This design was run with a modified .lib file in place of the original IHP SG13G2 PDK's. Gate delays, capacitances and power were changed (see the excerpt below), so these are not the results of the original IHP SG13G2. The PDK's .lef, .gds and wire RC files are unchanged.

$ cat src/rtl/vga_rx_monitor.sv
// Sink-side 640x480@60 VGA timing monitor: recovers (x, y), checks sync timing, reports lock/errors.
// Latency: pin sample at cycle n appears on all outputs at cycle n+2.
// Backpressure: none; the pixel stream is free-running and the monitor never stalls it.
module vga_rx_monitor #(
    parameter int H_ACTIVE = 640,
    parameter int H_FP     = 16,
    parameter int H_SYNC   = 96,
    parameter int H_BP     = 48,
    parameter int V_ACTIVE = 480,
    parameter int V_FP     = 10,
    parameter int V_SYNC   = 2,
    parameter int V_BP     = 33
) (
    input  logic       clk,
    input  logic       reset,
    input  logic       iVGA_HS,
    input  logic       iVGA_VS,
    input  logic       iVGA_R,
    input  logic       iVGA_G,
    input  logic       iVGA_B,
    output logic [9:0] oX,
    output logic [9:0] oY,
    output logic       oPix_valid,
    output logic       oRed,
    output logic       oGreen,
    output logic       oBlue,
    output logic       oFrame_start,
    output logic       oLocked,
    output logic       oH_err,
    output logic       oV_err,
    output logic [7:0] oErr_count
);

    localparam logic [9:0] H_TOTAL = 10'(H_ACTIVE + H_FP + H_SYNC + H_BP);
    localparam logic [9:0] V_TOTAL = 10'(V_ACTIVE + V_FP + V_SYNC + V_BP);
    localparam logic [9:0] H_SW    = 10'(H_SYNC);
    localparam logic [9:0] V_SW    = 10'(V_SYNC);
    localparam logic [9:0] H_ST    = 10'(H_SYNC + H_BP);
    localparam logic [9:0] H_END   = 10'(H_SYNC + H_BP + H_ACTIVE);
    localparam logic [9:0] V_ST    = 10'(V_SYNC + V_BP);
    localparam logic [9:0] V_END   = 10'(V_SYNC + V_BP + V_ACTIVE);

    typedef enum logic [1:0] {SEARCH, H_ACQ, V_ACQ, LOCKED} state_t;

    state_t     state, state_nxt;
    logic       hs_a, vs_a, hs_d, vs_line;
    logic [2:0] rgb_a;
    logic [9:0] h_pos, v_pos, h_cur, v_cur;
    logic       hs_fall, hs_rise, vs_fall, vs_rise;
    logic       h_bad, v_bad, h_err, v_err;
    logic       frame_start, active, pix_vld;

    // Syncs reset high so that reset release never looks like a falling edge.
    always_ff @(posedge clk or negedge reset) begin
        if (!reset) begin
            hs_a  <= 1'b1;
            vs_a  <= 1'b1;
            hs_d  <= 1'b1;
            rgb_a <= 3'b000;
        end else begin
            hs_a  <= iVGA_HS;
            vs_a  <= iVGA_VS;
            hs_d  <= hs_a;
            rgb_a <= {iVGA_R, iVGA_G, iVGA_B};
        end
    end

    always_comb begin
        hs_fall = hs_d & ~hs_a;
        hs_rise = ~hs_d & hs_a;
        vs_fall = hs_fall & vs_line & ~vs_a;
        vs_rise = hs_fall & ~vs_line & vs_a;

        h_cur = (h_pos == H_TOTAL) ? H_TOTAL : h_pos + 10'd1;
        if (hs_fall) begin
            h_cur = 10'd0;
        end
        v_cur = v_pos;
        if (vs_fall) begin
            v_cur = 10'd0;
        end else if (hs_fall) begin
            v_cur = (v_pos == V_TOTAL) ? V_TOTAL : v_pos + 10'd1;
        end

        // h_pos is the count of the previous cycle; h_cur is this cycle's position.
        h_bad = (hs_fall && h_pos != H_TOTAL - 10'd1)
             || (hs_rise && h_cur != H_SW)
             || (!hs_fall && h_cur == H_TOTAL && h_pos != H_TOTAL);
        v_bad = (vs_fall && state == LOCKED && v_pos != V_TOTAL - 10'd1)
             || (vs_rise && v_cur != V_SW)
             || (hs_fall && !vs_fall && v_cur == V_TOTAL && v_pos != V_TOTAL);
        h_err = (state != SEARCH) && h_bad;
        v_err = (state == V_ACQ || state == LOCKED) && v_bad;

        state_nxt   = state;
        frame_start = 1'b0;
        if (h_err || v_err) begin
            state_nxt = SEARCH;
        end else begin
            case (state)
                SEARCH:  if (hs_fall) state_nxt = H_ACQ;
                // Reaching a clean fall means both period and sync width were good.
                H_ACQ:   if (hs_fall) state_nxt = V_ACQ;
                V_ACQ: begin
                    if (vs_fall) begin
                        state_nxt   = LOCKED;
                        frame_start = 1'b1;
                    end
                end
                LOCKED:  frame_start = vs_fall;
                default: state_nxt = SEARCH;
            endcase
        end

        active  = (h_cur >= H_ST) && (h_cur < H_END) && (v_cur >= V_ST) && (v_cur < V_END);
        pix_vld = (state_nxt == LOCKED) && active;
    end

    always_ff @(posedge clk or negedge reset) begin
        if (!reset) begin
            state   <= SEARCH;
            h_pos   <= 10'd0;
            v_pos   <= 10'd0;
            vs_line <= 1'b1;
        end else begin
            state <= state_nxt;
            h_pos <= h_cur;
            v_pos <= v_cur;
            if (hs_fall) begin
                vs_line <= vs_a;
            end
        end
    end

    always_ff @(posedge clk or negedge reset) begin
        if (!reset) begin
            oX           <= 10'd0;
            oY           <= 10'd0;
            oPix_valid   <= 1'b0;
            oRed         <= 1'b0;
            oGreen       <= 1'b0;
            oBlue        <= 1'b0;
            oFrame_start <= 1'b0;
            oLocked      <= 1'b0;
            oH_err       <= 1'b0;
            oV_err       <= 1'b0;
            oErr_count   <= 8'd0;
        end else begin
            oPix_valid             <= pix_vld;
            oX                     <= pix_vld ? h_cur - H_ST : 10'd0;
            oY                     <= pix_vld ? v_cur - V_ST : 10'd0;
            {oRed, oGreen, oBlue}  <= pix_vld ? rgb_a : 3'b000;
            oFrame_start           <= frame_start;
            oLocked                <= (state_nxt == LOCKED);
            oH_err                 <= h_err;
            oV_err                 <= v_err;
            if ((h_err || v_err) && oErr_count != 8'hFF) begin
                oErr_count <= oErr_count + 8'd1;
            end
        end
    end

endmodule

$ cat config.mk
export PLATFORM = ihp-sg13g2
export DESIGN_NAME = vga_rx_monitor
export DESIGN_NICKNAME = d
export VERILOG_FILES = /design/src/rtl/vga_rx_monitor.sv
export SDC_FILE = /design/constraint.sdc
export NUM_CORES = 1
export LEC_CHECK = 0
export BUFFER_PORTS_ARGS = -buffer_cell sg13g2_buf_2
export CAP_MARGIN = 20
export CORE_AREA = 24 24 135 138
export CTS_BUF_LIST = sg13g2_buf_4
export CTS_CLUSTER_SIZE = 6
export DETAILED_ROUTE_END_ITERATION = 6
export DIE_AREA = 0 0 159 162
export HOLD_SLACK_MARGIN = 0.12
export LIB_FILES = /design/modified/sg13g2_stdcell_typ_1p20V_25C.lib
export PLACE_DENSITY_LB_ADDON = 0.05
export SETUP_SLACK_MARGIN = 0.05
export SKIP_LAST_GASP = 1
export SLEW_MARGIN = 20
export SYNTH_ARGS = -nofsm -noshare
export SYNTH_HDL_FRONTEND = slang
export SYNTH_SLANG_ARGS = --single-unit
$ cat constraint.sdc
create_clock -name clk -period 3.9 [get_ports clk]
set_clock_uncertainty 0.15 [all_clocks]
set_input_delay 0.78 -clock clk [delete_from_list [all_inputs] [get_ports clk]]
set_output_delay 0.78 -clock clk [all_outputs]
set_load 0.03 [all_outputs]
$ cat ihp-sg13g2_excerpts/config.mk
# Some lines of ihp-sg13g2/config.mk
# The design's config.mk overrides what is set with ?=.
export DONT_USE_CELLS += \
sg13g2_lgcp_1 \
sg13g2_sighold \
sg13g2_slgcp_1 \
sg13g2_dfrbp_2
export IO_PLACER_V ?= Metal2
export IO_PLACER_H ?= Metal3
export MIN_ROUTING_LAYER    ?= Metal2
export MAX_ROUTING_LAYER    ?= Metal5
$ cat ihp-sg13g2_excerpts/tech.lef
# Some lines of ihp-sg13g2/lef/sg13g2_tech.lef
LAYER Metal1
  TYPE ROUTING ;
  DIRECTION HORIZONTAL ;
  PITCH 0.42 ;
  WIDTH 0.16 ;
END Metal1
LAYER Metal2
  TYPE ROUTING ;
  DIRECTION VERTICAL ;
  PITCH 0.48 ;
  WIDTH 0.20 ;
END Metal2
LAYER Metal3
  TYPE ROUTING ;
  DIRECTION HORIZONTAL ;
  PITCH 0.42 ;
  WIDTH 0.20 ;
END Metal3
LAYER Metal4
  TYPE ROUTING ;
  DIRECTION VERTICAL ;
  PITCH 0.48 ;
  WIDTH 0.20 ;
END Metal4
LAYER Metal5
  TYPE ROUTING ;
  DIRECTION HORIZONTAL ;
  PITCH 0.42 ;
  WIDTH 0.20 ;
END Metal5
# Some lines of ihp-sg13g2/lef/sg13g2_stdcell.lef
SITE CoreSite
  CLASS CORE ;
  SIZE 0.48 BY 3.78 ;
END CoreSite
$ cat ihp-sg13g2_excerpts/setRC.tcl
# Some lines of ihp-sg13g2/setRC.tcl
# Resistance in kohm and capacitance in pF, per um of wire. Final timing uses extracted values instead.
set_layer_rc -layer Metal2 -resistance 2.53519E-03 -capacitance 1.69121E-04
set_layer_rc -layer Metal3 -resistance 1.54329E-03 -capacitance 1.82832E-04
set_layer_rc -layer Metal4 -resistance 6.31424E-04 -capacitance 1.66454E-04
set_layer_rc -layer Metal5 -resistance 6.84051E-04 -capacitance 8.57431E-05
set_wire_rc -signal -resistance 2.07259E-03 -capacitance 1.73072E-04
set_wire_rc -clock -resistance 2.48603E-03 -capacitance 1.44812E-04
$ cat ihp-sg13g2_excerpts/modified/cells.lib
/* modified .lib (not the original values) */
/* An excerpt, not the whole library; the values are the modified ones that the flow read. It holds,
   for a selection of cell families, the type with the most total area after synthesis (run 1). Some
   cells of the worst setup path after synthesis (run 1) are included. Some of that path's arcs have
   their delay table, with only the index points near the path's slews and loads. Of an arc's
   conditions, only those that set its delay on the path are kept. The other tables are samples, cut
   to their first index points. Everything else is left out. */
/* /design/modified/sg13g2_stdcell_typ_1p20V_25C.lib (modified) */
library (sg13g2_stdcell_typ_1p20V_25C) {
  delay_model : table_lookup;
  capacitive_load_unit (1,pf);
  leakage_power_unit : "1pW";
  time_unit : "1ns";
  voltage_unit : "1V";
  nom_voltage : 1.2;
  power_lut_template (POWER_7x7ds1) {
    variable_1 : input_transition_time;
    variable_2 : total_output_net_capacitance;
  }
  lu_table_template (TIMING_DELAY_7x7ds1) {
    variable_1 : input_net_transition;
    variable_2 : total_output_net_capacitance;
  }
  power_lut_template (passive_POWER_7x1ds1) {
    variable_1 : input_transition_time;
  }
  cell (sg13g2_a21oi_1) {
    area : 9.072;
    cell_leakage_power : 85.8578;
    pin (Y) {
      direction : "output";
      function : "!((A1*A2)+B1)";
    }
    pin (A1) {
      direction : "input";
      capacitance : 0.00247141;
      rise_capacitance : 0.00244845;
      fall_capacitance : 0.00249437;
    }
    pin (A2) {
      direction : "input";
      capacitance : 0.00250058;
      rise_capacitance : 0.00253857;
      fall_capacitance : 0.00246259;
    }
    pin (B1) {
      direction : "input";
      capacitance : 0.0023602;
      rise_capacitance : 0.00241802;
      fall_capacitance : 0.00230239;
    }
  }
  cell (sg13g2_a21oi_2) {
    area : 14.5152;
    pin (Y) {
      direction : "output";
      function : "!((A1*A2)+B1)";
      timing () {
        related_pin : "A1";
        timing_sense : negative_unate;
        timing_type : combinational;
        cell_fall (TIMING_DELAY_7x7ds1) {
          index_1 ("0.0186, 0.0966");
          index_2 ("0.001, 0.0468");
          values ( \
            "0.0454791, 0.168373", \
            "0.0802921, 0.221332" \
          );
        }
      }
    }
    pin (A1) {
      direction : "input";
      capacitance : 0.00476669;
      rise_capacitance : 0.00472165;
      fall_capacitance : 0.00481173;
    }
    pin (A2) {
      direction : "input";
      capacitance : 0.00498583;
      rise_capacitance : 0.00506052;
      fall_capacitance : 0.00491114;
    }
    pin (B1) {
      direction : "input";
      capacitance : 0.00462489;
      rise_capacitance : 0.00474095;
      fall_capacitance : 0.00450882;
    }
  }
  cell (sg13g2_a221oi_1) {
    area : 14.5152;
    pin (Y) {
      direction : "output";
      function : "!((A1*A2)+(B1*B2)+C1)";
      timing () {
        related_pin : "A2";
        timing_sense : negative_unate;
        timing_type : combinational;
        when : "(A1 * B1 * !B2 * !C1)";
        cell_rise (TIMING_DELAY_7x7ds1) {
          index_1 ("0.0186, 0.0966");
          index_2 ("0.001, 0.0234, 0.039");
          values ( \
            "0.149462, 0.401032, 0.573941", \
            "0.187599, 0.440752, 0.613922" \
          );
        }
      }
    }
    pin (A1) {
      direction : "input";
      capacitance : 0.00243257;
      rise_capacitance : 0.00241182;
      fall_capacitance : 0.00245332;
    }
    pin (A2) {
      direction : "input";
      capacitance : 0.00246203;
      rise_capacitance : 0.00250162;
      fall_capacitance : 0.00242244;
    }
    pin (B1) {
      direction : "input";
      capacitance : 0.00239811;
      rise_capacitance : 0.00239129;
      fall_capacitance : 0.00240494;
    }
    pin (B2) {
      direction : "input";
      capacitance : 0.00247688;
      rise_capacitance : 0.0025299;
      fall_capacitance : 0.00242387;
    }
    pin (C1) {
      direction : "input";
      capacitance : 0.00234184;
      rise_capacitance : 0.00240536;
      fall_capacitance : 0.00227831;
    }
  }
  cell (sg13g2_and2_1) {
    area : 9.072;
    cell_leakage_power : 112.84;
    pin (X) {
      direction : "output";
      function : "(A*B)";
      timing () {
        related_pin : "A";
        timing_sense : positive_unate;
        timing_type : combinational;
        cell_rise (TIMING_DELAY_7x7ds1) {
          index_1 ("0.0186, 0.0966, 0.174");
          index_2 ("0.001, 0.0234, 0.039");
          values ( \
            "0.109391, 0.222885, 0.294995", \
            "0.162504, 0.277604, 0.349589", \
            "0.197358, 0.313822, 0.386179" \
          );
        }
      }
    }
    pin (A) {
      direction : "input";
      capacitance : 0.00274596;
      rise_capacitance : 0.00274792;
      fall_capacitance : 0.002744;
    }
    pin (B) {
      direction : "input";
      capacitance : 0.00273901;
      rise_capacitance : 0.00279666;
      fall_capacitance : 0.00268136;
    }
  }
  cell (sg13g2_buf_1) {
    area : 7.2576;
    cell_leakage_power : 108.111;
    pin (X) {
      direction : "output";
      function : "A";
    }
    pin (A) {
      direction : "input";
      capacitance : 0.00255763;
      rise_capacitance : 0.00259078;
      fall_capacitance : 0.00252448;
    }
  }
  cell (sg13g2_buf_16) {
    area : 45.36;
    pin (X) {
      direction : "output";
      function : "A";
      timing () {
        related_pin : "A";
        timing_sense : positive_unate;
        timing_type : combinational;
        cell_fall (TIMING_DELAY_7x7ds1) {
          index_1 ("0.0186, 0.0966");
          index_2 ("0.001, 0.3744");
          values ( \
            "0.0587043, 0.120491", \
            "0.093146, 0.156136" \
          );
        }
      }
    }
    pin (A) {
      direction : "input";
      capacitance : 0.0192664;
      rise_capacitance : 0.0195895;
      fall_capacitance : 0.0189433;
    }
  }
  cell (sg13g2_buf_8) {
    area : 23.5872;
    pin (X) {
      direction : "output";
      function : "A";
      timing () {
        related_pin : "A";
        timing_sense : positive_unate;
        timing_type : combinational;
        cell_rise (TIMING_DELAY_7x7ds1) {
          index_1 ("0.0186, 0.0966");
          index_2 ("0.001, 0.1872");
          values ( \
            "0.0519595, 0.119701", \
            "0.087121, 0.155956" \
          );
        }
      }
    }
    pin (A) {
      direction : "input";
      capacitance : 0.00967933;
      rise_capacitance : 0.009841;
      fall_capacitance : 0.00951767;
    }
  }
  cell (sg13g2_dfrbpq_1) {
    area : 48.9888;
    cell_leakage_power : 393.097;
    pin (Q) {
      direction : "output";
      function : "IQ";
      timing () {
        related_pin : "CLK";
        timing_sense : non_unate;
        timing_type : rising_edge;
        cell_rise (TIMING_DELAY_7x7ds1) {
          index_1 ("0.0186, 0.0966");
          index_2 ("0.001, 0.0234, 0.039");
          values ( \
            "0.187574, 0.265867, 0.317846", \
            "0.23266, 0.311642, 0.363761" \
          );
        }
      }
    }
    pin (CLK) {
      direction : "input";
      capacitance : 0.00240962;
      rise_capacitance : 0.00258333;
      fall_capacitance : 0.00220696;
      internal_power () {
        rise_power (passive_POWER_7x1ds1) {
          index_1 ("0.0186, 0.0966");
          values ( \
            "0.0209889, 0.0202549" \
          );
        }
      }
    }
    pin (D) {
      direction : "input";
      capacitance : 0.00123507;
      rise_capacitance : 0.00122629;
      fall_capacitance : 0.00124386;
    }
    pin (RESET_B) {
      direction : "input";
      capacitance : 0.00442539;
      rise_capacitance : 0.00443403;
      fall_capacitance : 0.00441819;
    }
    ff (IQ,IQN) {
      clear : "RESET_B'";
      clocked_on : "CLK";
      next_state : "D";
    }
  }
  cell (sg13g2_inv_1) {
    area : 5.4432;
    cell_leakage_power : 40.9521;
    pin (Y) {
      direction : "output";
      function : "!(A)";
      timing () {
        related_pin : "A";
        timing_sense : negative_unate;
        timing_type : combinational;
        cell_rise (TIMING_DELAY_7x7ds1) {
          index_1 ("0.0186, 0.0966, 0.174");
          index_2 ("0.001, 0.0234");
          values ( \
            "0.0347543, 0.143476", \
            "0.0673184, 0.215271", \
            "0.0835862, 0.272141" \
          );
        }
      }
    }
    pin (A) {
      direction : "input";
      capacitance : 0.00255203;
      rise_capacitance : 0.00259809;
      fall_capacitance : 0.00250598;
    }
  }
  cell (sg13g2_mux2_1) {
    area : 18.144;
    cell_leakage_power : 167.511;
    pin (X) {
      direction : "output";
      function : "(!S*A0)+(S*A1)";
      timing () {
        related_pin : "A0";
        timing_sense : positive_unate;
        timing_type : combinational;
        cell_rise (TIMING_DELAY_7x7ds1) {
          index_1 ("0.0186, 0.0966");
          index_2 ("0.001, 0.0234, 0.039");
          values ( \
            "0.0902045, 0.170837, 0.221519", \
            "0.130753, 0.211765, 0.262558" \
          );
        }
      }
    }
    pin (A0) {
      direction : "input";
      capacitance : 0.00308641;
      rise_capacitance : 0.00313354;
      fall_capacitance : 0.00303927;
    }
    pin (A1) {
      direction : "input";
      capacitance : 0.00320192;
      rise_capacitance : 0.00324886;
      fall_capacitance : 0.00315498;
    }
    pin (S) {
      direction : "input";
      capacitance : 0.00560584;
      rise_capacitance : 0.00565721;
      fall_capacitance : 0.00555447;
    }
  }
  cell (sg13g2_nand2_1) {
    area : 7.2576;
    cell_leakage_power : 50.3723;
    pin (Y) {
      direction : "output";
      function : "!(A*B)";
      internal_power () {
        related_pin : "B";
        rise_power (POWER_7x7ds1) {
          index_1 ("0.0186, 0.0966");
          index_2 ("0.001, 0.0234");
          values ( \
            "0.00255114, 0.0027441", \
            "0.00235163, 0.00256606" \
          );
        }
      }
    }
    pin (A) {
      direction : "input";
      capacitance : 0.00242418;
      rise_capacitance : 0.00245922;
      fall_capacitance : 0.00238914;
    }
    pin (B) {
      direction : "input";
      capacitance : 0.00250162;
      rise_capacitance : 0.00260067;
      fall_capacitance : 0.00240257;
    }
  }
  cell (sg13g2_nand4_1) {
    area : 10.8864;
    pin (Y) {
      direction : "output";
      function : "!(A*B*C*D)";
      timing () {
        related_pin : "B";
        timing_sense : negative_unate;
        timing_type : combinational;
        cell_fall (TIMING_DELAY_7x7ds1) {
          index_1 ("0.0186, 0.0966");
          index_2 ("0.001, 0.0234");
          values ( \
            "0.101849, 0.356353", \
            "0.138859, 0.402152" \
          );
        }
      }
    }
    pin (A) {
      direction : "input";
      capacitance : 0.00241167;
      rise_capacitance : 0.00243807;
      fall_capacitance : 0.00238525;
    }
    pin (B) {
      direction : "input";
      capacitance : 0.00252869;
      rise_capacitance : 0.00260986;
      fall_capacitance : 0.0024475;
    }
    pin (C) {
      direction : "input";
      capacitance : 0.00254442;
      rise_capacitance : 0.00263627;
      fall_capacitance : 0.00245256;
    }
    pin (D) {
      direction : "input";
      capacitance : 0.00251945;
      rise_capacitance : 0.00262187;
      fall_capacitance : 0.00241703;
    }
  }
  cell (sg13g2_nor3_1) {
    area : 9.072;
    cell_leakage_power : 84.6248;
    pin (Y) {
      direction : "output";
      function : "!(A+B+C)";
      internal_power () {
        related_pin : "C";
        rise_power (POWER_7x7ds1) {
          index_1 ("0.0186, 0.0966, 0.174");
          index_2 ("0.001, 0.0234");
          values ( \
            "0.00640967, 0.00711473", \
            "0.00611839, 0.00665182", \
            "0.0063725, 0.00653149" \
          );
        }
      }
    }
    pin (A) {
      direction : "input";
      capacitance : 0.00316153;
      rise_capacitance : 0.00311864;
      fall_capacitance : 0.00320441;
    }
    pin (B) {
      direction : "input";
      capacitance : 0.00317337;
      rise_capacitance : 0.00316328;
      fall_capacitance : 0.00318347;
    }
    pin (C) {
      direction : "input";
      capacitance : 0.0030437;
      rise_capacitance : 0.00312499;
      fall_capacitance : 0.00296241;
    }
  }
  cell (sg13g2_nor4_2) {
    area : 21.7728;
    pin (Y) {
      direction : "output";
      function : "!(A+B+C+D)";
      timing () {
        related_pin : "C";
        timing_sense : negative_unate;
        timing_type : combinational;
        cell_rise (TIMING_DELAY_7x7ds1) {
          index_1 ("0.174, 0.3294, 0.6408");
          index_2 ("0.001, 0.0468");
          values ( \
            "0.18089, 0.575345", \
            "0.212392, 0.643261", \
            "0.254112, 0.766195" \
          );
        }
      }
    }
    pin (A) {
      direction : "input";
      capacitance : 0.00604682;
      rise_capacitance : 0.00597697;
      fall_capacitance : 0.00611667;
    }
    pin (B) {
      direction : "input";
      capacitance : 0.00600302;
      rise_capacitance : 0.0059848;
      fall_capacitance : 0.00602122;
    }
    pin (C) {
      direction : "input";
      capacitance : 0.00595566;
      rise_capacitance : 0.00598516;
      fall_capacitance : 0.00592617;
    }
    pin (D) {
      direction : "input";
      capacitance : 0.00581067;
      rise_capacitance : 0.00600461;
      fall_capacitance : 0.00561672;
    }
  }
  cell (sg13g2_o21ai_1) {
    area : 9.072;
    cell_leakage_power : 81.0496;
    pin (Y) {
      direction : "output";
      function : "!((A1+A2)*B1)";
      timing () {
        related_pin : "A1";
        timing_sense : negative_unate;
        timing_type : combinational;
        cell_rise (TIMING_DELAY_7x7ds1) {
          index_1 ("0.0186, 0.0966");
          index_2 ("0.001, 0.0234, 0.039");
          values ( \
            "0.090236, 0.301896, 0.446828", \
            "0.12872, 0.345643, 0.490957" \
          );
        }
      }
    }
    pin (A1) {
      direction : "input";
      capacitance : 0.00377614;
      rise_capacitance : 0.00387988;
      fall_capacitance : 0.00367239;
    }
    pin (A2) {
      direction : "input";
      capacitance : 0.00374147;
      rise_capacitance : 0.00395084;
      fall_capacitance : 0.0035321;
    }
    pin (B1) {
      direction : "input";
      capacitance : 0.00359479;
      rise_capacitance : 0.00369557;
      fall_capacitance : 0.003494;
    }
  }
  cell (sg13g2_or4_1) {
    area : 14.5152;
    cell_leakage_power : 135.279;
    pin (X) {
      direction : "output";
      function : "(A+B+C+D)";
      timing () {
        related_pin : "A";
        timing_sense : positive_unate;
        timing_type : combinational;
        cell_rise (TIMING_DELAY_7x7ds1) {
          index_1 ("0.0186, 0.0966, 0.174");
          index_2 ("0.001, 0.0234, 0.039");
          values ( \
            "0.109431, 0.222249, 0.293829", \
            "0.179221, 0.291791, 0.363395", \
            "0.227446, 0.342018, 0.413361" \
          );
        }
      }
    }
    pin (A) {
      direction : "input";
      capacitance : 0.00222555;
      rise_capacitance : 0.00223688;
      fall_capacitance : 0.00221422;
    }
    pin (B) {
      direction : "input";
      capacitance : 0.00214755;
      rise_capacitance : 0.00217774;
      fall_capacitance : 0.00211737;
    }
    pin (C) {
      direction : "input";
      capacitance : 0.00211938;
      rise_capacitance : 0.00216322;
      fall_capacitance : 0.00207554;
    }
    pin (D) {
      direction : "input";
      capacitance : 0.00204877;
      rise_capacitance : 0.00213845;
      fall_capacitance : 0.00195909;
    }
  }
  cell (sg13g2_tielo) {
    area : 7.2576;
    cell_leakage_power : 64.2113;
    pin (L_LO) {
      direction : "output";
      function : "0";
    }
  }
  cell (sg13g2_xnor2_1) {
    area : 14.5152;
    cell_leakage_power : 128.546;
    pin (Y) {
      direction : "output";
      function : "!(A^B)";
      timing () {
        related_pin : "A";
        timing_sense : non_unate;
        timing_type : combinational;
        cell_rise (TIMING_DELAY_7x7ds1) {
          index_1 ("0.0186, 0.0966, 0.174");
          index_2 ("0.001, 0.0234");
          values ( \
            "0.0565719, 0.193872", \
            "0.0852153, 0.227326", \
            "0.103009, 0.256222" \
          );
        }
      }
    }
    pin (A) {
      direction : "input";
      capacitance : 0.00584666;
      rise_capacitance : 0.00588118;
      fall_capacitance : 0.00581214;
    }
    pin (B) {
      direction : "input";
      capacitance : 0.00529184;
      rise_capacitance : 0.00531399;
      fall_capacitance : 0.00526969;
    }
  }
}
(results with the modified .lib)
## Word level (Yosys, flattened, before mapping)

Index checks and enable logic that the tools add are counted.

- Bits of input ports: 7
- Register bits after elaboration: 65
- Word-level logic and storage cells: 96
- Output and inout bits: 36

- Equal/unequal tests: 15
- Bitwise operators: 10
- Order comparisons: 4
- Reduce and logical (&&, ||, !) cells: 27
- Muxes and demuxes: 16
- Add/sub/neg operators: 5

Operator list:

| cell | number |
|---|---|
| $mux W10 | 7 |
| $eq A10 B10 Y1 const B | 4 |
| $ne A10 B10 Y1 const B | 4 |
| $add A10 B1 Y10 const B | 2 |
| $lt A10 B10 Y1 const B | 2 |
| $logic_and A1 B1 Y1 | 17 |
| $ge A10 B6 Y1 const B | 1 |
| $ge A10 B8 Y1 const B | 1 |
| $ne A10 B2 Y1 const B | 1 |
| $ne A10 B7 Y1 const B | 1 |
| $sub A10 B6 Y10 const B | 1 |
| $sub A10 B8 Y10 const B | 1 |
| $add A8 B1 Y8 const B | 1 |
| $mux W2 | 4 |
| $ne A8 B8 Y1 const B | 1 |
| $and A1 B1 Y1 | 6 |
| $eq A2 B2 Y1 const B | 3 |
| $logic_or A1 B1 Y1 | 6 |
| $pmux W2 S3 | 1 |
| $not A1 Y1 | 4 |
| $mux W3 | 1 |
| $eq A2 B1 Y1 const B | 1 |
| $logic_not A1 Y1 | 2 |
| $logic_not A2 Y1 | 1 |
| 3 further kinds | 4 |

## Depth between registers and ports, before layout

Gate-level depths: netlist (run 1).

- Depth after elaboration: 15
- Mapped depth: 12
- Depth with buffers taken out: 7

## Worst setup path after synthesis (run 1)

OpenSTA, ideal clock, no wires.

- Path kind: reg-to-reg
- Start point: register v_pos[2]
- End point: register oY[7]
- Setup time: 0.184 ns
- Data required time: 3.566 ns
- Path buffers: 4
- Period minus slack after synthesis: 2.289 ns
- Stages on the path, launching flop included: 12
- Slack: 1.611 ns
- Arrival time: 1.955 ns
- Path through: dfrbpq_1 buf_8 nand4_1 nor4_2 nand2b_1 a21oi_2 a221oi_1 buf_2 nand4_1 buf_4 buf_16 nor4_2

- Word-level cells in the longest chain between the ends: 14
- Elaborated cells on any way between the ends: 26
- Those cells by class: 2 x add/sub; 2 x order compare; 6 x eq/ne; 5 x mux; 11 x reduce/logical

Ends and longest elaborated chain:

| item | RTL line | text |
|---|---|---|
| start: declaration | 48 | `logic [9:0] h_pos, v_pos, h_cur, v_cur;` |
| start signal: assignment | 128 | `v_pos <= v_cur;` |
| $add A10 B1 Y10 / $eq A10 B10 Y1 (equally long branches) | 82 | `v_cur = (v_pos == V_TOTAL) ? V_TOTAL : v_pos + 10'd1;` |
| $mux W10 | 82 |  |
| $mux W10 | 81 | `end else if (hs_fall) begin` |
| $mux W10 | 79 | `if (vs_fall) begin` |
| $ne A10 B2 Y1 / $eq A10 B10 Y1 (equally long branches) | 90, 91 |  |
| $logic_and A1 B1 Y1 (on tied branches) | 90, 91 |  |
| $logic_or A1 B1 Y1 / $logic_and A1 B1 Y1 (equally long branches) | 90, 91 |  |
| $logic_or A1 B1 Y1 | 91 | `\|\| (hs_fall && !vs_fall && v_cur == V_TOTAL && v_pos != V_TOTAL);` |
| $logic_and A1 B1 Y1 | 93 | `v_err = (state == V_ACQ \|\| state == LOCKED) && v_bad;` |
| $logic_or A1 B1 Y1 | 97 | `if (h_err \|\| v_err) begin` |
| $mux W2 | 97 |  |
| $eq A2 B2 Y1 | 116 | `pix_vld = (state_nxt == LOCKED) && active;` |
| $logic_and A1 B1 Y1 | 116 |  |
| $mux W10 (*) | 151 | `oY <= pix_vld ? v_cur - V_ST : 10'd0;` |
| end signal: assignment | 151 |  |
| end: declaration | 22 | `output logic [9:0] oY,` |

Mark *: on every way between the ends. The rest lies on a longest branch, timed or not.
A chain may end at the register's enable or synchronous reset.

## Worst setup path in the final report (run 1)

- Start point: register h_pos[1]
- End point: register oX[4]

- Word-level cells in the longest chain between the ends: 13
- Elaborated cells on any way between the ends: 26
- Those cells by class: 2 x add/sub; 2 x order compare; 6 x eq/ne; 4 x mux; 12 x reduce/logical

Ends and longest elaborated chain:

| item | RTL line | text |
|---|---|---|
| start: declaration | 48 |  |
| start signal: assignment | 127 | `h_pos <= h_cur;` |
| $add A10 B1 Y10 / $eq A10 B10 Y1 (equally long branches) | 74 | `h_cur = (h_pos == H_TOTAL) ? H_TOTAL : h_pos + 10'd1;` |
| $mux W10 | 74 |  |
| $mux W10 | 75 | `if (hs_fall) begin` |
| $ne A10 B7 Y1 / $eq A10 B10 Y1 (equally long branches) | 87, 88 |  |
| $logic_and A1 B1 Y1 (on tied branches) | 87, 88 |  |
| $logic_or A1 B1 Y1 / $logic_and A1 B1 Y1 (equally long branches) | 87, 88 |  |
| $logic_or A1 B1 Y1 | 88 | `\|\| (!hs_fall && h_cur == H_TOTAL && h_pos != H_TOTAL);` |
| $logic_and A1 B1 Y1 | 92 | `h_err = (state != SEARCH) && h_bad;` |
| $logic_or A1 B1 Y1 | 97 |  |
| $mux W2 | 97 |  |
| $eq A2 B2 Y1 | 116 |  |
| $logic_and A1 B1 Y1 | 116 |  |
| $mux W10 (*) | 150 | `oX <= pix_vld ? h_cur - H_ST : 10'd0;` |
| end signal: assignment | 150 |  |
| end: declaration | 21 | `output logic [9:0] oX,` |

Marks and branches as above.

## Use of the excerpt's cells after synthesis (run 1)

Cells by type:

| library cell | number | area (um^2) |
|---|---|---|
| dfrbpq_1 | 64 | 3135.3 |
| nor3_1 | 26 | 235.9 |
| nand2_1 | 27 | 196.0 |
| xnor2_1 | 13 | 188.7 |
| o21ai_1 | 20 | 181.4 |
| nor4_2 | 6 | 130.6 |
| a21oi_1 | 14 | 127.0 |
| nand4_1 | 11 | 119.8 |
| buf_1 | 14 | 101.6 |
| and2_1 | 10 | 90.7 |
| mux2_1 | 5 | 90.7 |
| inv_1 | 14 | 76.2 |
| a221oi_1 | 4 | 58.1 |
| buf_8 | 2 | 47.2 |
| buf_16 | 1 | 45.4 |
| or4_1 | 2 | 29.0 |
| a21oi_2 | 1 | 14.5 |
| tielo | 1 | 7.3 |
| other types (18) | 105 | 1070.4 |
| all cells | 340 | 5945.7 |

## Slew, load and delay along the worst setup path after synthesis (run 1)

OpenSTA, ideal clock, no wires.

- Path kind: reg-to-reg
- Clock arrival at the launching flip-flop: 0.0000 ns

Arcs:

| library cell | arc | transitions | input transition (ns) | output load (pF) | arc delay (ns) | output arrival (ns) |
|---|---|---|---|---|---|---|
| dfrbpq_1 | CLK -> Q | rise -> rise | 0.0000 | 0.0098 | 0.2077 | 0.2077 |
| buf_8 | A -> X | rise -> rise | 0.0613 | 0.0338 | 0.0833 | 0.2909 |
| nand4_1 | B -> Y | rise -> fall | 0.0298 | 0.0116 | 0.2282 | 0.5191 |
| nor4_2 | C -> Y | fall -> rise | 0.2446 | 0.0124 | 0.2975 | 0.8165 |
| nand2b_1 | A_N -> Y | rise -> rise | 0.2561 | 0.0047 | 0.1908 | 1.0073 |
| a21oi_2 | A1 -> Y | rise -> fall | 0.0591 | 0.0048 | 0.0744 | 1.0818 |
| a221oi_1 | A2 -> Y | fall -> rise | 0.0571 | 0.0030 | 0.1909 | 1.2727 |
| buf_2 | A -> X | rise -> rise | 0.1370 | 0.0318 | 0.1437 | 1.4164 |
| nand4_1 | C -> Y | rise -> fall | 0.0720 | 0.0040 | 0.1731 | 1.5894 |
| buf_4 | A -> X | fall -> fall | 0.1308 | 0.0412 | 0.1297 | 1.7191 |
| buf_16 | A -> X | fall -> fall | 0.0454 | 0.0463 | 0.0781 | 1.7972 |
| nor4_2 | A -> Y | fall -> rise | 0.0237 | 0.0012 | 0.1576 | 1.9548 |

- Arrival time: 1.9548 ns
- Data required time: 3.5656 ns
- Slack: 1.6108 ns

(results with the modified .lib)
==> results of run 1 <==
==> sequential cells by signal (all words and copies together), names as in the netlist <==
name / count
v_pos: 10
state: 2
oV_err: 1
hs_d: 1
vs_line: 1
oGreen: 1
rgb_a: 3
oX: 10
oErr_count: 8
hs_a: 1
oRed: 1
oLocked: 1
vs_a: 1
oY: 9
oBlue: 1
oH_err: 1
oFrame_start: 1
h_pos: 10
oPix_valid: 1
==> worst min path at each step <==
| stage | to | cells past startpoint | start | slack [ns] |
|---|---|---|---|---|
| after detailed placement | hs_d$_DFF_PN1_ | 0 | hs_a$_DFF_PN1_ | 0.15 |
| final | hs_d$_DFF_PN1_ | 0 | hs_a$_DFF_PN1_ | 0.16 |
| after floorplan | hs_d$_DFF_PN1_ | 0 | hs_a$_DFF_PN1_ | 0.13 |
| after global routing | hs_d$_DFF_PN1_ | 0 | hs_a$_DFF_PN1_ | 0.18 |
| after global placement | hs_d$_DFF_PN1_ | 0 | hs_a$_DFF_PN1_ | 0.15 |
| after CTS | hs_d$_DFF_PN1_ | 0 | hs_a$_DFF_PN1_ | 0.16 |
==> placed cells by master (no fill, tap or decap), types with 11 or more instances in the layout <==
cell / instances
nand2_1: 27
buf_2: 41
dfrbpq_1: 64
xor2_1: 11
xnor2_1: 13
nand3_1: 15
nand4_1: 11
nand2b_1: 14
a21oi_1: 14
o21ai_1: 20
buf_1: 34
buf_4: 17
inv_1: 14
nor3_1: 26
nor2_1: 23
==> layer usage <==
metal   vias up  share of wire [%]  global-route usage (%)
Metal4        0                1.7                       0
Metal2     1237                 47                    13.4
Metal1     1372                  -                       -
Metal5        -                  0                       0
Metal3       45                 51                    10.2
==> cells by family after synthesis <==
| group | Yosys count |
|---|---|
| AND/OR/NAND/NOR | 167 |
| flip-flops | 64 |
| other | 1 |
| buffers and inverters | 35 |
| multiplexers | 5 |
| XOR/XNOR | 24 |
| AO/OA/AOI/OAI | 44 |
==> critical path, stage by stage (launching register included) <==
cell	delay (ns)
dfrbpq_1	0.27
and4_1	0.39
buf_1	0.17
nand3_1	0.19
a221oi_1	0.23
nand4_1	0.19
buf_1	0.18
nand2_1	0.16
nand4_1	0.23
buf_1	0.16
buf_1	0.15
buf_1	0.16
nor4_2	0.19
==> through the flow <==
step                power, µW  hold slack (ns)  cells
floorplan                2170            0.129    340
global placement         2240            0.149    394
global route             2650            0.182    411
detailed placement       2240            0.152    394
CTS                      2580            0.164    411
finish                   2580            0.160    411
==> layout make-up <==
| type | instances | area [µm²] | area share [%] |
|---|---|---|---|
| sequential | 64 | 3140 | 47.7 |
| tie | 1 | 7.26 | 0.110 |
| inverter | 14 | 76.2 | 1.16 |
| timing repair buffer | 75 | 619 | 9.41 |
| clock buffer | 17 | 247 | 3.75 |
| multi-input combinational | 240 | 2490 | 37.9 |
==> power by group <==
group          total [µW]  switching, µW  internal [µW]
logic                 306            158            147
clock network         354            143            211
registers            1920           47.5           1870
==> Yosys cell counts (2+ instances only) <==
cell type  number  area, µm²
a21o_1          2       25.4
a21oi_1        14        127
a221oi_1        4       58.1
a22oi_1         3       32.5
and2_1         10       90.7
and3_1          4       50.8
and4_1          2       29.0
buf_1          14        102
buf_2           3       27.2
buf_8           2       47.2
dfrbpq_1       64       3140
inv_1          14       76.2
mux2_1          5       90.7
nand2_1        27        196
nand2b_1       14        127
nand3_1        15        136
nand3b_1        4       50.8
nand4_1        11        120
nor2_1         23        167
nor2b_1         5       45.4
nor2b_2         2       25.4
nor3_1         26        236
nor4_1         10        109
nor4_2          6        131
o21ai_1        20        181
or2_1           2       18.1
or3_1           2       25.4
or4_1           2       29.0
xnor2_1        13        189
xor2_1         11        160
==> run_summary.xml, run 1 <==
<?xml version="1.0" encoding="UTF-8"?>
<metrics>
  <group name="synth">
    <metric name="synth.distinct_cells" unit="">36</metric>
    <metric name="portion_of_netlist_area_occupied_by_mux_cells" unit="%">1.53</metric>
    <metric name="synth.cell_area" unit="mm²">0.00595</metric>
    <metric name="xor_xnor_portion_of_the_synthesized_cell_area" unit="%">5.86</metric>
    <metric name="combinational_family_with_the_most_area_after_synthesis" unit="">simple AND/OR/NAND/NOR gates</metric>
    <metric name="synth.ff_latch_count" unit="">64</metric>
    <metric name="seq_area_frac_synth" unit="%">52.7</metric>
    <metric name="yosys_warnings" unit="">1</metric>
    <metric name="syn_inst" unit="">340</metric>
    <metric name="synth_flop_cell" unit="">dfrbpq_1</metric>
    <metric name="synth-compound-area-share" unit="%">7.38</metric>
    <metric name="postSynthAreaPerCell" unit="µm²">17.5</metric>
    <metric name="post_synth_and_or_nand_nor_area_fraction" unit="%">27.1</metric>
    <metric name="synthesized_net_count" unit="">347</metric>
  </group>
  <group name="sta">
    <metric name="period_minus_slack" unit="ns">3.02</metric>
    <metric name="max_fanout_violation_count" unit="">1</metric>
    <metric name="rsz_0062_raised_after_global_routing" unit="">false</metric>
    <metric name="finalHoldViolCount" unit="">0</metric>
    <metric name="final.period_utilization" unit="%">77.5</metric>
    <metric name="post-route-worst-setup-slack" unit="ns">0.879</metric>
    <metric name="tightestPinTransition" unit="ns">0.584</metric>
    <metric name="setup_viol" unit="">0</metric>
    <metric name="maxClockFrequency" unit="MHz">331</metric>
    <metric name="relSlewSlack" unit="%">76.7</metric>
    <metric name="final-max-slew-violation-count" unit="">0</metric>
    <metric name="fin_tns_setup" unit="ns">0</metric>
  </group>
  <group name="clocking">
    <metric name="cts_max_level" unit="">4</metric>
    <metric name="cts_resized" unit="">0</metric>
    <metric name="cts_hold_repair.buffers" unit="">0</metric>
    <metric name="clk_pin_slew" unit="ns">0.04</metric>
    <metric name="cts.root.buffer_cell" unit="">buf_4</metric>
    <metric name="clk-insertion-delay-late" unit="ns">0.27</metric>
    <metric name="post-cts-setup-buffer-count" unit="">0</metric>
    <metric name="cts_buffers" unit="">17</metric>
    <metric name="tritoncts" unit="">done</metric>
    <metric name="cts-root-to-sink-buffers" unit="">2</metric>
    <metric name="clock_sink_count" unit="">64</metric>
  </group>
  <group name="critical_path">
    <metric name="worst_setup_path_endpoint" unit="">oX[4]$_DFF_PN0_</metric>
    <metric name="peak_fanout_along_the_critical_path" unit="">8</metric>
    <metric name="crit-reg2reg-launch" unit="">h_pos[1]$_DFF_PN0_</metric>
    <metric name="rr_endpoint" unit="">oX[4]$_DFF_PN0_</metric>
    <metric name="crit_arrival" unit="ns">2.96</metric>
    <metric name="setup.worst_path.start" unit="">h_pos[1]$_DFF_PN0_</metric>
    <metric name="reg2reg_setup_slack" unit="ns">0.88</metric>
    <metric name="worstPathRequired" unit="ns">3.84</metric>
    <metric name="crit_type" unit="">register to register</metric>
    <metric name="setup_crit_start_kind" unit="">register</metric>
    <metric name="timing.critical_path.to_type" unit="">register</metric>
    <metric name="ff2ff_path_depth" unit="">12</metric>
  </group>
  <group name="route">
    <metric name="dr_total_vias" unit="">2654</metric>
    <metric name="via_per_instance_ratio" unit="">6.46</metric>
    <metric name="drtIter0Drc" unit="">197</metric>
    <metric name="drt-pass1-iter-count" unit="">4</metric>
    <metric name="metal4WireLength" unit="µm">180</metric>
    <metric name="metal2_routed_length" unit="µm">4960</metric>
    <metric name="metal3_length" unit="µm">5340</metric>
    <metric name="drtAntennaViolNets" unit="">0</metric>
    <metric name="detail_route.drc_violations" unit="">0</metric>
    <metric name="routed_wire_length_per_instance" unit="µm">25.5</metric>
    <metric name="detail_route.wirelength" unit="µm">10500</metric>
  </group>
  <group name="final_layout">
    <metric name="final_nets" unit="">420</metric>
    <metric name="final_area" unit="mm²">0.00658</metric>
    <metric name="share_of_layout_cells_above_drive_strength_1" unit="%">16.8</metric>
    <metric name="post-route-util" unit="%">54.1</metric>
    <metric name="antenna_cells" unit="">0</metric>
    <metric name="syn_to_final_growth" unit="%">10.6</metric>
    <metric name="filler_cell_count" unit="">685</metric>
  </group>
  <group name="placed_design">
    <metric name="gpl.final_weighted_congestion" unit="">0.522</metric>
    <metric name="dpl_worst_slack" unit="ns">0.914</metric>
    <metric name="port-buffer-count" unit="">41</metric>
    <metric name="dpl-instance-area" unit="mm²">0.00633</metric>
    <metric name="place_hpwl" unit="µm">7990</metric>
  </group>
  <group name="global_route">
    <metric name="wire_length_of_the_first_global_routing_pass" unit="µm">17100</metric>
    <metric name="grt_max_degree" unit="">17</metric>
    <metric name="grtUsageTotal" unit="%">5.81</metric>
    <metric name="number_of_antenna_violations_at_the_first_check_in_global_routing" unit="">0</metric>
    <metric name="grt_remaining_overflow" unit="">0</metric>
    <metric name="grt_pass1_vias" unit="">2745</metric>
  </group>
  <group name="floorplan">
    <metric name="die_boundary_width" unit="µm">159</metric>
    <metric name="fp.dieH" unit="µm">162</metric>
    <metric name="design.portCount" unit="">43</metric>
    <metric name="fp.coreArea" unit="mm²">0.0122</metric>
    <metric name="tap_cells" unit="">0</metric>
    <metric name="dieArea" unit="mm²">0.0258</metric>
    <metric name="rows" unit="">29</metric>
    <metric name="floorplan.initialDensity" unit="%">48.9</metric>
  </group>
  <group name="run">
    <metric name="drv_cap" unit="">0</metric>
  </group>
  <group name="power_and_ir_drop">
    <metric name="max-vdd-ir-drop" unit="mV">4.38</metric>
    <metric name="power_density" unit="mW/mm²">392</metric>
    <metric name="leakage" unit="µW">0.394</metric>
  </group>
  <group name="status">
    <metric name="violations" unit="">fanout limit</metric>
    <metric name="run_status" unit="">finished, violations left</metric>
  </group>
  <group name="hold_path">
    <metric name="worstHoldPathType" unit="">register to register</metric>
  </group>
</metrics>
Power figures use the tool's default switching activity.
==> inputs of run 2 (changes only) <==
Settings changed: ABC_AREA set to 1, CORE_AREA 24 24 135 138 to 24 24 130 133, DIE_AREA 0 0 159 162 to 0 0 154 157.
Clock period 3.9 ns to 2.5 ns, I/O delays scaled along.
(results with the modified .lib)
==> run 2 against run 1 <==
Net effect:
- the flow finishes with violations (fanout limit, setup timing)
- first-iteration DRC count down 14%
- sequential cell count unchanged
- setup slack worse by 1.2 ns
- sequential power grew 53%
- die area shrank 6.1%
- final cell count up 34%
- combinational power is 120% higher
- routed wire length is 3.8% higher
- area after synthesis down 8.1%
- global-route usage is 0.34 points higher
- sequential share of layout area shrank 6.6 points
- synthesized cell count shrank 1.8%
- largest cell class unchanged
==> run_summary.xml, run 2 <==
<?xml version="1.0" encoding="UTF-8"?>
<metrics>
  <group name="global_route">
    <metric name="global_route.peak_usage_layer" unit="">Metal2</metric>
    <metric name="grt_use_metal3" unit="%">8.89</metric>
    <metric name="grtUsageTotal" unit="%">6.15</metric>
    <metric name="grt_remaining_overflow" unit="">0</metric>
    <metric name="grt_pass1_vias" unit="">2635</metric>
    <metric name="grt_max_degree" unit="">17</metric>
    <metric name="number_of_antenna_violations_at_the_first_check_in_global_routing" unit="">0</metric>
    <metric name="metal4_usage" unit="%">0</metric>
    <metric name="globalRoutemetal2Util" unit="%">16.7</metric>
    <metric name="wire_length_of_the_first_global_routing_pass" unit="µm">16600</metric>
  </group>
  <group name="route">
    <metric name="drtIter0Drc" unit="">170</metric>
    <metric name="dr_total_vias" unit="">2789</metric>
    <metric name="drtAntennaViolNets" unit="">0</metric>
    <metric name="drt-pass1-iter-count" unit="">4</metric>
    <metric name="via_per_instance_ratio" unit="">5.05</metric>
    <metric name="detail_route.drc_violations" unit="">0</metric>
    <metric name="routed_wire_length_per_instance" unit="µm">19.7</metric>
    <metric name="detail_route.wirelength" unit="µm">10900</metric>
  </group>
  <group name="floorplan">
    <metric name="floorplan.initialDensity" unit="%">48.9</metric>
    <metric name="dieArea" unit="mm²">0.0242</metric>
    <metric name="design.portCount" unit="">43</metric>
    <metric name="fp.dieH" unit="µm">157</metric>
    <metric name="fp.coreArea" unit="mm²">0.0112</metric>
    <metric name="rows" unit="">28</metric>
    <metric name="die_boundary_width" unit="µm">154</metric>
    <metric name="tap_cells" unit="">0</metric>
  </group>
  <group name="critical_path">
    <metric name="timing.critical_path.slowest_cell_delay" unit="ns">0.21</metric>
    <metric name="critical-path-slowest-cell" unit="">dfrbpq_1</metric>
    <metric name="top_cell_by_count_worst_path" unit="">buf_1</metric>
    <metric name="worstPathRequired" unit="ns">2.45</metric>
    <metric name="peak_fanout_along_the_critical_path" unit="">3</metric>
    <metric name="crit_arrival" unit="ns">2.74</metric>
    <metric name="setup_crit_start_kind" unit="">register</metric>
    <metric name="crit_type" unit="">register to register</metric>
    <metric name="timing.critical_path.to_type" unit="">register</metric>
  </group>
  <group name="synth">
    <metric name="synth_common_cells" unit="">dfrbpq_1, inv_1, nor2_1, nor3_1, nand2_1</metric>
    <metric name="syn_inst" unit="">334</metric>
    <metric name="postSynthAreaPerCell" unit="µm²">16.4</metric>
    <metric name="synth_flop_cell" unit="">dfrbpq_1</metric>
    <metric name="synth.cell_area" unit="mm²">0.00546</metric>
    <metric name="synth_top_cell_area_share" unit="%">57.4</metric>
    <metric name="yosysMostFrequentCell" unit="">dfrbpq_1</metric>
    <metric name="synthesized_net_count" unit="">341</metric>
    <metric name="yosys_warnings" unit="">1</metric>
    <metric name="yosysTopAreaCell" unit="">dfrbpq_1</metric>
    <metric name="ys_top_cells_by_area" unit="">dfrbpq_1, inv_1, nor2_1</metric>
    <metric name="synth.ff_latch_count" unit="">64</metric>
    <metric name="seq_area_frac_synth" unit="%">57.4</metric>
    <metric name="synth.distinct_cells" unit="">27</metric>
  </group>
  <group name="sta">
    <metric name="final.period_utilization" unit="%">111</metric>
    <metric name="worst_hold_margin" unit="ns">0.170</metric>
    <metric name="period_minus_slack" unit="ns">2.78</metric>
    <metric name="maxClockFrequency" unit="MHz">359</metric>
    <metric name="rsz_0062_raised_after_global_routing" unit="">true</metric>
    <metric name="final-max-slew-violation-count" unit="">0</metric>
    <metric name="relSlewSlack" unit="%">90.2</metric>
    <metric name="post-route-worst-setup-slack" unit="ns">-0.284</metric>
    <metric name="setup_viol" unit="">33</metric>
    <metric name="fin_tns_setup" unit="ns">-4.82</metric>
    <metric name="finalHoldViolCount" unit="">0</metric>
    <metric name="max_fanout_violation_count" unit="">1</metric>
    <metric name="tightestPinTransition" unit="ns">0.246</metric>
  </group>
  <group name="power_and_ir_drop">
    <metric name="max-vdd-ir-drop" unit="mV">5.10</metric>
    <metric name="leakage" unit="µW">0.264</metric>
    <metric name="power_density" unit="mW/mm²">543</metric>
    <metric name="switchingPower" unit="µW">571</metric>
    <metric name="power_frac_comb" unit="%">16.2</metric>
    <metric name="clkPwrFrac" unit="%">13.2</metric>
    <metric name="power.sequential.fraction" unit="%">70.6</metric>
    <metric name="power.share.switching" unit="%">13.7</metric>
    <metric name="power_report.internal_total" unit="µW">3590</metric>
  </group>
  <group name="status">
    <metric name="run_status" unit="">finished, violations left</metric>
    <metric name="violations" unit="">fanout limit, setup timing</metric>
  </group>
  <group name="placed_design">
    <metric name="dpl-instance-area" unit="mm²">0.00677</metric>
    <metric name="gpl.final_weighted_congestion" unit="">0.504</metric>
    <metric name="port-buffer-count" unit="">41</metric>
    <metric name="dp.cells" unit="">480</metric>
    <metric name="place_hpwl" unit="µm">7740</metric>
  </group>
  <group name="final_layout">
    <metric name="final_area" unit="mm²">0.00766</metric>
    <metric name="post-route-util" unit="%">68.6</metric>
    <metric name="final_nets" unit="">561</metric>
    <metric name="instances_no_fill" unit="">552</metric>
    <metric name="share_of_layout_cells_above_drive_strength_1" unit="%">30.1</metric>
    <metric name="mostFrequentLayoutCell" unit="">buf_1</metric>
    <metric name="layout_top_registers" unit="">h_pos (10), oX (10), v_pos (10)</metric>
    <metric name="most-common-layout-cells" unit="">buf_1, dfrbpq_1, buf_2</metric>
    <metric name="antenna_cells" unit="">0</metric>
    <metric name="syn_to_final_growth" unit="%">40.3</metric>
  </group>
  <group name="hold_path">
    <metric name="worstHoldPathType" unit="">register to register</metric>
  </group>
  <group name="clocking">
    <metric name="clk-insertion-delay-late" unit="ns">0.26</metric>
    <metric name="tritoncts" unit="">done</metric>
    <metric name="cts_buffers" unit="">17</metric>
    <metric name="cts.root.buffer_cell" unit="">buf_4</metric>
    <metric name="cts-root-to-sink-buffers" unit="">2</metric>
    <metric name="clk_pin_slew" unit="ns">0.04</metric>
    <metric name="clock_sink_count" unit="">64</metric>
    <metric name="cts_max_level" unit="">4</metric>
  </group>
  <group name="run">
    <metric name="drv_cap" unit="">0</metric>
  </group>
</metrics>
==> run 2: what timing repair did <==
action,4_1_cts,5_1_grt
pin swaps,17,16
hold buffers,0,2
gates resized for setup,21,31
endpoints found under the setup margin,34,37
hold endpoints to repair,0,2
setup buffers,25,28
==> run 2: final timing paths <==
| path | start | endpoint | slack (ns) | cells after the start |
|---|---|---|---|---|
| worst max-delay path | hs_d$_DFF_PN1_ | oY[7]$_DFF_PN0_ | -0.28 | 28 |
| worst min-delay path | hs_a$_DFF_PN1_ | hs_d$_DFF_PN1_ | 0.17 | 1 |
| worst max register to register | hs_d$_DFF_PN1_ | oY[7]$_DFF_PN0_ | -0.28 | 28 |
| worst min register to register | hs_a$_DFF_PN1_ | hs_d$_DFF_PN1_ | 0.17 | 1 |
| max in group asynchronous | reset | oX[8]$_DFF_PN0_ | 1.23 | 4 |
| min in group asynchronous | reset | oErr_count[4]$_DFFE_PN0P_ | 0.47 | 2 |
==> run 2: through the flow <==
step,setup slack [ns],total power [µW]
floorplan,-0.111,3310
global placement,-0.132,3530
global route,-0.441,4290
finish,-0.284,4160
CTS,-0.0818,4120
detailed placement,-0.160,3530
==> run 2: kinds of logic (layout without fill, tap and decap cells) <==
family | Yosys count | count (layout) | synth area share [%]
xor+xnor | 22 | 22 | 5.85
compound gates | 22 | 22 | 3.95
flops | 64 | 64 | 57.4
other cells | 1 | 1 | 0.133
buf+inv | 68 | 286 | 7.44
simple gates | 157 | 157 | 25.2
==> run 2: worst max-delay path: cells and delay by family, from the launching register on <==
family / cells / cell delay (ns)
XOR/XNOR: 1 / 0.18
AO/OA/AOI/OAI: 1 / 0.10
AND/OR/NAND/NOR: 5 / 0.62
buffers and inverters: 21 / 1.36
flip-flops: 1 / 0.21
==> run 2: layout make-up <==
| class | count | area [µm²] |
|---|---|---|
| Tie cell | 1 | 7.26 |
| Sequential cell | 64 | 3150 |
| Inverter | 59 | 354 |
| Clock buffer | 17 | 247 |
| Fill cell | 567 | 3510 |
| Timing Repair Buffer | 210 | 1750 |
| Multi-Input combinational cell | 201 | 2160 |
==> run 2: routing by layer <==
layer | up-vias | routed length [µm] | part of all wire (%)
Metal1 | 1533 | - | -
Metal2 | 1188 | 6120 | 56
Metal3 | 68 | 4340 | 40
Metal4 | 0 | 418 | 3.8
Metal5 | - | 0 | 0
==> run 2: power by group through the flow <==
stage | clock [µW] | sequential (µW) | combinational, µW
final | 551 | 2940 | 674
after global placement | 0 | 2950 | 576
after floorplan | 0 | 3000 | 313
after detailed placement | 0 | 2950 | 580
after CTS | 566 | 2930 | 627
after global routing | 612 | 2940 | 737
==> inputs of run 3 (changes only) <==
Settings changed: ABC_AREA 1 to not set, CORE_AREA 24 24 130 133 to 24 24 135 138, DIE_AREA 0 0 154 157 to 0 0 159 162.
(results with the modified .lib)
==> run 3 against run 2 <==
Net effect:
- the flow finishes with violations (fanout limit)
- clock-buffer cell count stayed put
- sequential cell count stayed put
- first-iteration DRC count up 9.4%
- sequential share of layout area up 3.7 points
- core utilization shrank 11 points
- combinational power down 21%
- critical path depth shrank 19
- setup slack gained 0.38 ns
- hold slack got worse by 0.023 ns
- register-to-register slack improved by 0.38 ns
- clock power is essentially flat
- maximum frequency increased by 16%
==> run_summary.xml, run 3 (synthesis results as in run 1) <==
<?xml version="1.0" encoding="UTF-8"?>
<metrics>
  <group name="sta">
    <metric name="post-route-worst-setup-slack" unit="ns">0.0972</metric>
    <metric name="maxClockFrequency" unit="MHz">416</metric>
    <metric name="setup_viol" unit="">0</metric>
    <metric name="rsz_0062_raised_after_global_routing" unit="">false</metric>
    <metric name="relSlewSlack" unit="%">83.9</metric>
    <metric name="period_minus_slack" unit="ns">2.40</metric>
    <metric name="final-max-slew-violation-count" unit="">0</metric>
    <metric name="max_fanout_violation_count" unit="">1</metric>
    <metric name="tightestPinTransition" unit="ns">0.404</metric>
    <metric name="finalHoldViolCount" unit="">0</metric>
    <metric name="fin_tns_setup" unit="ns">0</metric>
    <metric name="final.period_utilization" unit="%">96.1</metric>
  </group>
  <group name="route">
    <metric name="detail_route.drc_violations" unit="">0</metric>
    <metric name="detail_route.wirelength" unit="µm">11300</metric>
    <metric name="drt-pass1-iter-count" unit="">4</metric>
    <metric name="dr_total_vias" unit="">2811</metric>
    <metric name="routed_wire_length_per_instance" unit="µm">25.2</metric>
    <metric name="drtAntennaViolNets" unit="">0</metric>
    <metric name="via_per_instance_ratio" unit="">6.26</metric>
    <metric name="drtIter0Drc" unit="">186</metric>
  </group>
  <group name="power_and_ir_drop">
    <metric name="power_report.internal_total" unit="µW">3510</metric>
    <metric name="leakage" unit="µW">0.364</metric>
    <metric name="power_density" unit="mW/mm²">580</metric>
    <metric name="switchingPower" unit="µW">563</metric>
    <metric name="power.sequential.fraction" unit="%">73.4</metric>
    <metric name="power.share.switching" unit="%">13.8</metric>
    <metric name="clkPwrFrac" unit="%">13.5</metric>
    <metric name="max-vdd-ir-drop" unit="mV">6.05</metric>
    <metric name="power_frac_comb" unit="%">13.1</metric>
  </group>
  <group name="global_route">
    <metric name="grt_remaining_overflow" unit="">0</metric>
    <metric name="grt_pass1_vias" unit="">2897</metric>
    <metric name="grt_max_degree" unit="">17</metric>
    <metric name="wire_length_of_the_first_global_routing_pass" unit="µm">17800</metric>
    <metric name="grtUsageTotal" unit="%">6.04</metric>
    <metric name="number_of_antenna_violations_at_the_first_check_in_global_routing" unit="">0</metric>
  </group>
  <group name="status">
    <metric name="run_status" unit="">finished, violations left</metric>
    <metric name="violations" unit="">fanout limit</metric>
  </group>
  <group name="final_layout">
    <metric name="antenna_cells" unit="">0</metric>
    <metric name="instances_no_fill" unit="">449</metric>
    <metric name="syn_to_final_growth" unit="%">18.2</metric>
    <metric name="layout_top_registers" unit="">h_pos (10), oX (10), v_pos (10)</metric>
    <metric name="mostFrequentLayoutCell" unit="">buf_1</metric>
    <metric name="final_nets" unit="">458</metric>
    <metric name="share_of_layout_cells_above_drive_strength_1" unit="%">24.3</metric>
    <metric name="most-common-layout-cells" unit="">buf_1, dfrbpq_1, buf_2</metric>
    <metric name="filler_cell_count" unit="">683</metric>
  </group>
  <group name="placed_design">
    <metric name="port-buffer-count" unit="">41</metric>
    <metric name="gpl.final_weighted_congestion" unit="">0.521</metric>
    <metric name="dp.cells" unit="">414</metric>
    <metric name="place_hpwl" unit="µm">8490</metric>
    <metric name="dpl_worst_slack" unit="ns">0.0324</metric>
  </group>
  <group name="critical_path">
    <metric name="reg2reg_setup_slack" unit="ns">0.1</metric>
    <metric name="worstPathRequired" unit="ns">2.42</metric>
    <metric name="ff2ff_path_depth" unit="">9</metric>
    <metric name="crit_path_cell_trace" unit="">or4_1 -&gt; a21oi_1 -&gt; a22oi_1 -&gt; nand3b_1 -&gt; a221oi_1 -&gt; nand4_1 -&gt; buf_2 -&gt; buf_1 -&gt; nor4_2</metric>
    <metric name="timing.critical_path.to_type" unit="">register</metric>
    <metric name="setup_crit_start_kind" unit="">register</metric>
    <metric name="crit-reg2reg-launch" unit="">v_pos[4]$_DFF_PN0_</metric>
    <metric name="timing.critical_path.slowest_cell_delay" unit="ns">0.43</metric>
    <metric name="peak_fanout_along_the_critical_path" unit="">7</metric>
    <metric name="critical-path-slowest-cell" unit="">or4_1</metric>
    <metric name="crit_arrival" unit="ns">2.33</metric>
    <metric name="crit_type" unit="">register to register</metric>
    <metric name="rr_endpoint" unit="">oX[9]$_DFF_PN0_</metric>
  </group>
  <group name="clocking">
    <metric name="cts_max_level" unit="">4</metric>
    <metric name="tritoncts" unit="">done</metric>
    <metric name="clock_sink_count" unit="">64</metric>
    <metric name="cts.root.buffer_cell" unit="">buf_4</metric>
    <metric name="clk-insertion-delay-late" unit="ns">0.26</metric>
    <metric name="cts-root-to-sink-buffers" unit="">2</metric>
    <metric name="cts_hold_repair.buffers" unit="">0</metric>
    <metric name="clk_pin_slew" unit="ns">0.04</metric>
    <metric name="cts_buffers" unit="">17</metric>
  </group>
  <group name="floorplan">
    <metric name="die_boundary_width" unit="µm">159</metric>
    <metric name="tap_cells" unit="">0</metric>
    <metric name="floorplan.initialDensity" unit="%">48.9</metric>
    <metric name="design.portCount" unit="">43</metric>
    <metric name="rows" unit="">29</metric>
    <metric name="fp.dieH" unit="µm">162</metric>
    <metric name="fp.coreArea" unit="mm²">0.0122</metric>
    <metric name="dieArea" unit="mm²">0.0258</metric>
  </group>
  <group name="hold_path">
    <metric name="timing.hold.worst_path_depth" unit="">0</metric>
    <metric name="worstHoldPathType" unit="">register to register</metric>
    <metric name="timing.hold.worst.start" unit="">hs_a$_DFF_PN1_</metric>
    <metric name="hold_worst_path_end" unit="">hs_d$_DFF_PN1_</metric>
  </group>
  <group name="run">
    <metric name="drv_cap" unit="">0</metric>
  </group>
</metrics>
## run 3: cell count changes in the layout (fill, tap and decap cells not counted), sizes merged, moves of 5 or more
cell    change
inv        -45
o21ai      +15
nand2b     +10
nor3        -7
nand4       +7
nor2       -27
mux2        +5
xor2        +6
buf        -95
nor4       +15
and2       +10
nand2      -10
## run 3: power groups by stage
| stage | sequential [µW] | combinational, µW | clock, µW |
|---|---|---|---|
| after floorplan | 3040 | 352 | 0 |
| after global routing | 3000 | 584 | 613 |
| after global placement | 3010 | 512 | 0 |
| after CTS | 2980 | 519 | 560 |
| after detailed placement | 3010 | 515 | 0 |
| final | 2990 | 533 | 552 |
## run 3: repair_timing
action | 4_1_cts | 5_1_grt
pin swaps | 2 | 17
setup endpoints to repair | 15 | 31
setup buffers | 3 | 15
gates resized for setup | 0 | 29
## run 3: worst max-delay path, delay by kind of cell, from the launching register on
kind,cells,cell delay (ns)
simple gates,4,1.02
buf+inv,2,0.24
compound gates,3,0.53
flops,1,0.26
## run 3: worst max path at each step
stage,from,endpoint,slack (ns),cells after the start
2_1_floorplan,v_pos[2]$_DFF_PN0_,oY[7]$_DFF_PN0_,0.21,11
3_3_place_gp,v_pos[3]$_DFF_PN0_,oY[5]$_DFF_PN0_,0.007,9
3_5_place_dp,v_pos[3]$_DFF_PN0_,oBlue$_DFF_PN0_,0.03,9
4_1_cts,v_pos[4]$_DFF_PN0_,oBlue$_DFF_PN0_,0.05,9
5_1_grt,v_pos[4]$_DFF_PN0_,oY[7]$_DFF_PN0_,0.001,9
6_report,v_pos[4]$_DFF_PN0_,oX[9]$_DFF_PN0_,0.1,9
## run 3: area by class of cell
class / count / area (µm²) / share of cell area (%)
Tie cell: 1 / 7.26 / 0.103
Clock buffer: 17 / 247 / 3.51
Multi-Input combinational cell: 240 / 2620 / 37.2
Sequential cell: 64 / 3150 / 44.8
Timing Repair Buffer: 113 / 936 / 13.3
Inverter: 14 / 76.2 / 1.08
## run 3: stage by stage
stage	cell area, µm²	util [%]	power, µW	hold slack, ns
after detailed placement	6500	53.5	3520	0.159
after floorplan	5950	-	3390	0.129
after CTS	6770	55.7	4060	0.160
after global routing	7030	57.8	4200	0.135
after global placement	6500	53.5	3520	0.163
final	7030	57.8	4080	0.147
## run 3: routing by layer
metal / wire length [µm] / GRT usage [%] / up-vias
Metal4: 335 / 0 / 0
Metal3: 5550 / 10.6 / 52
Metal2: 5430 / 14.0 / 1308
Metal5: 0 / 0 / -
Metal1: - / - / 1451
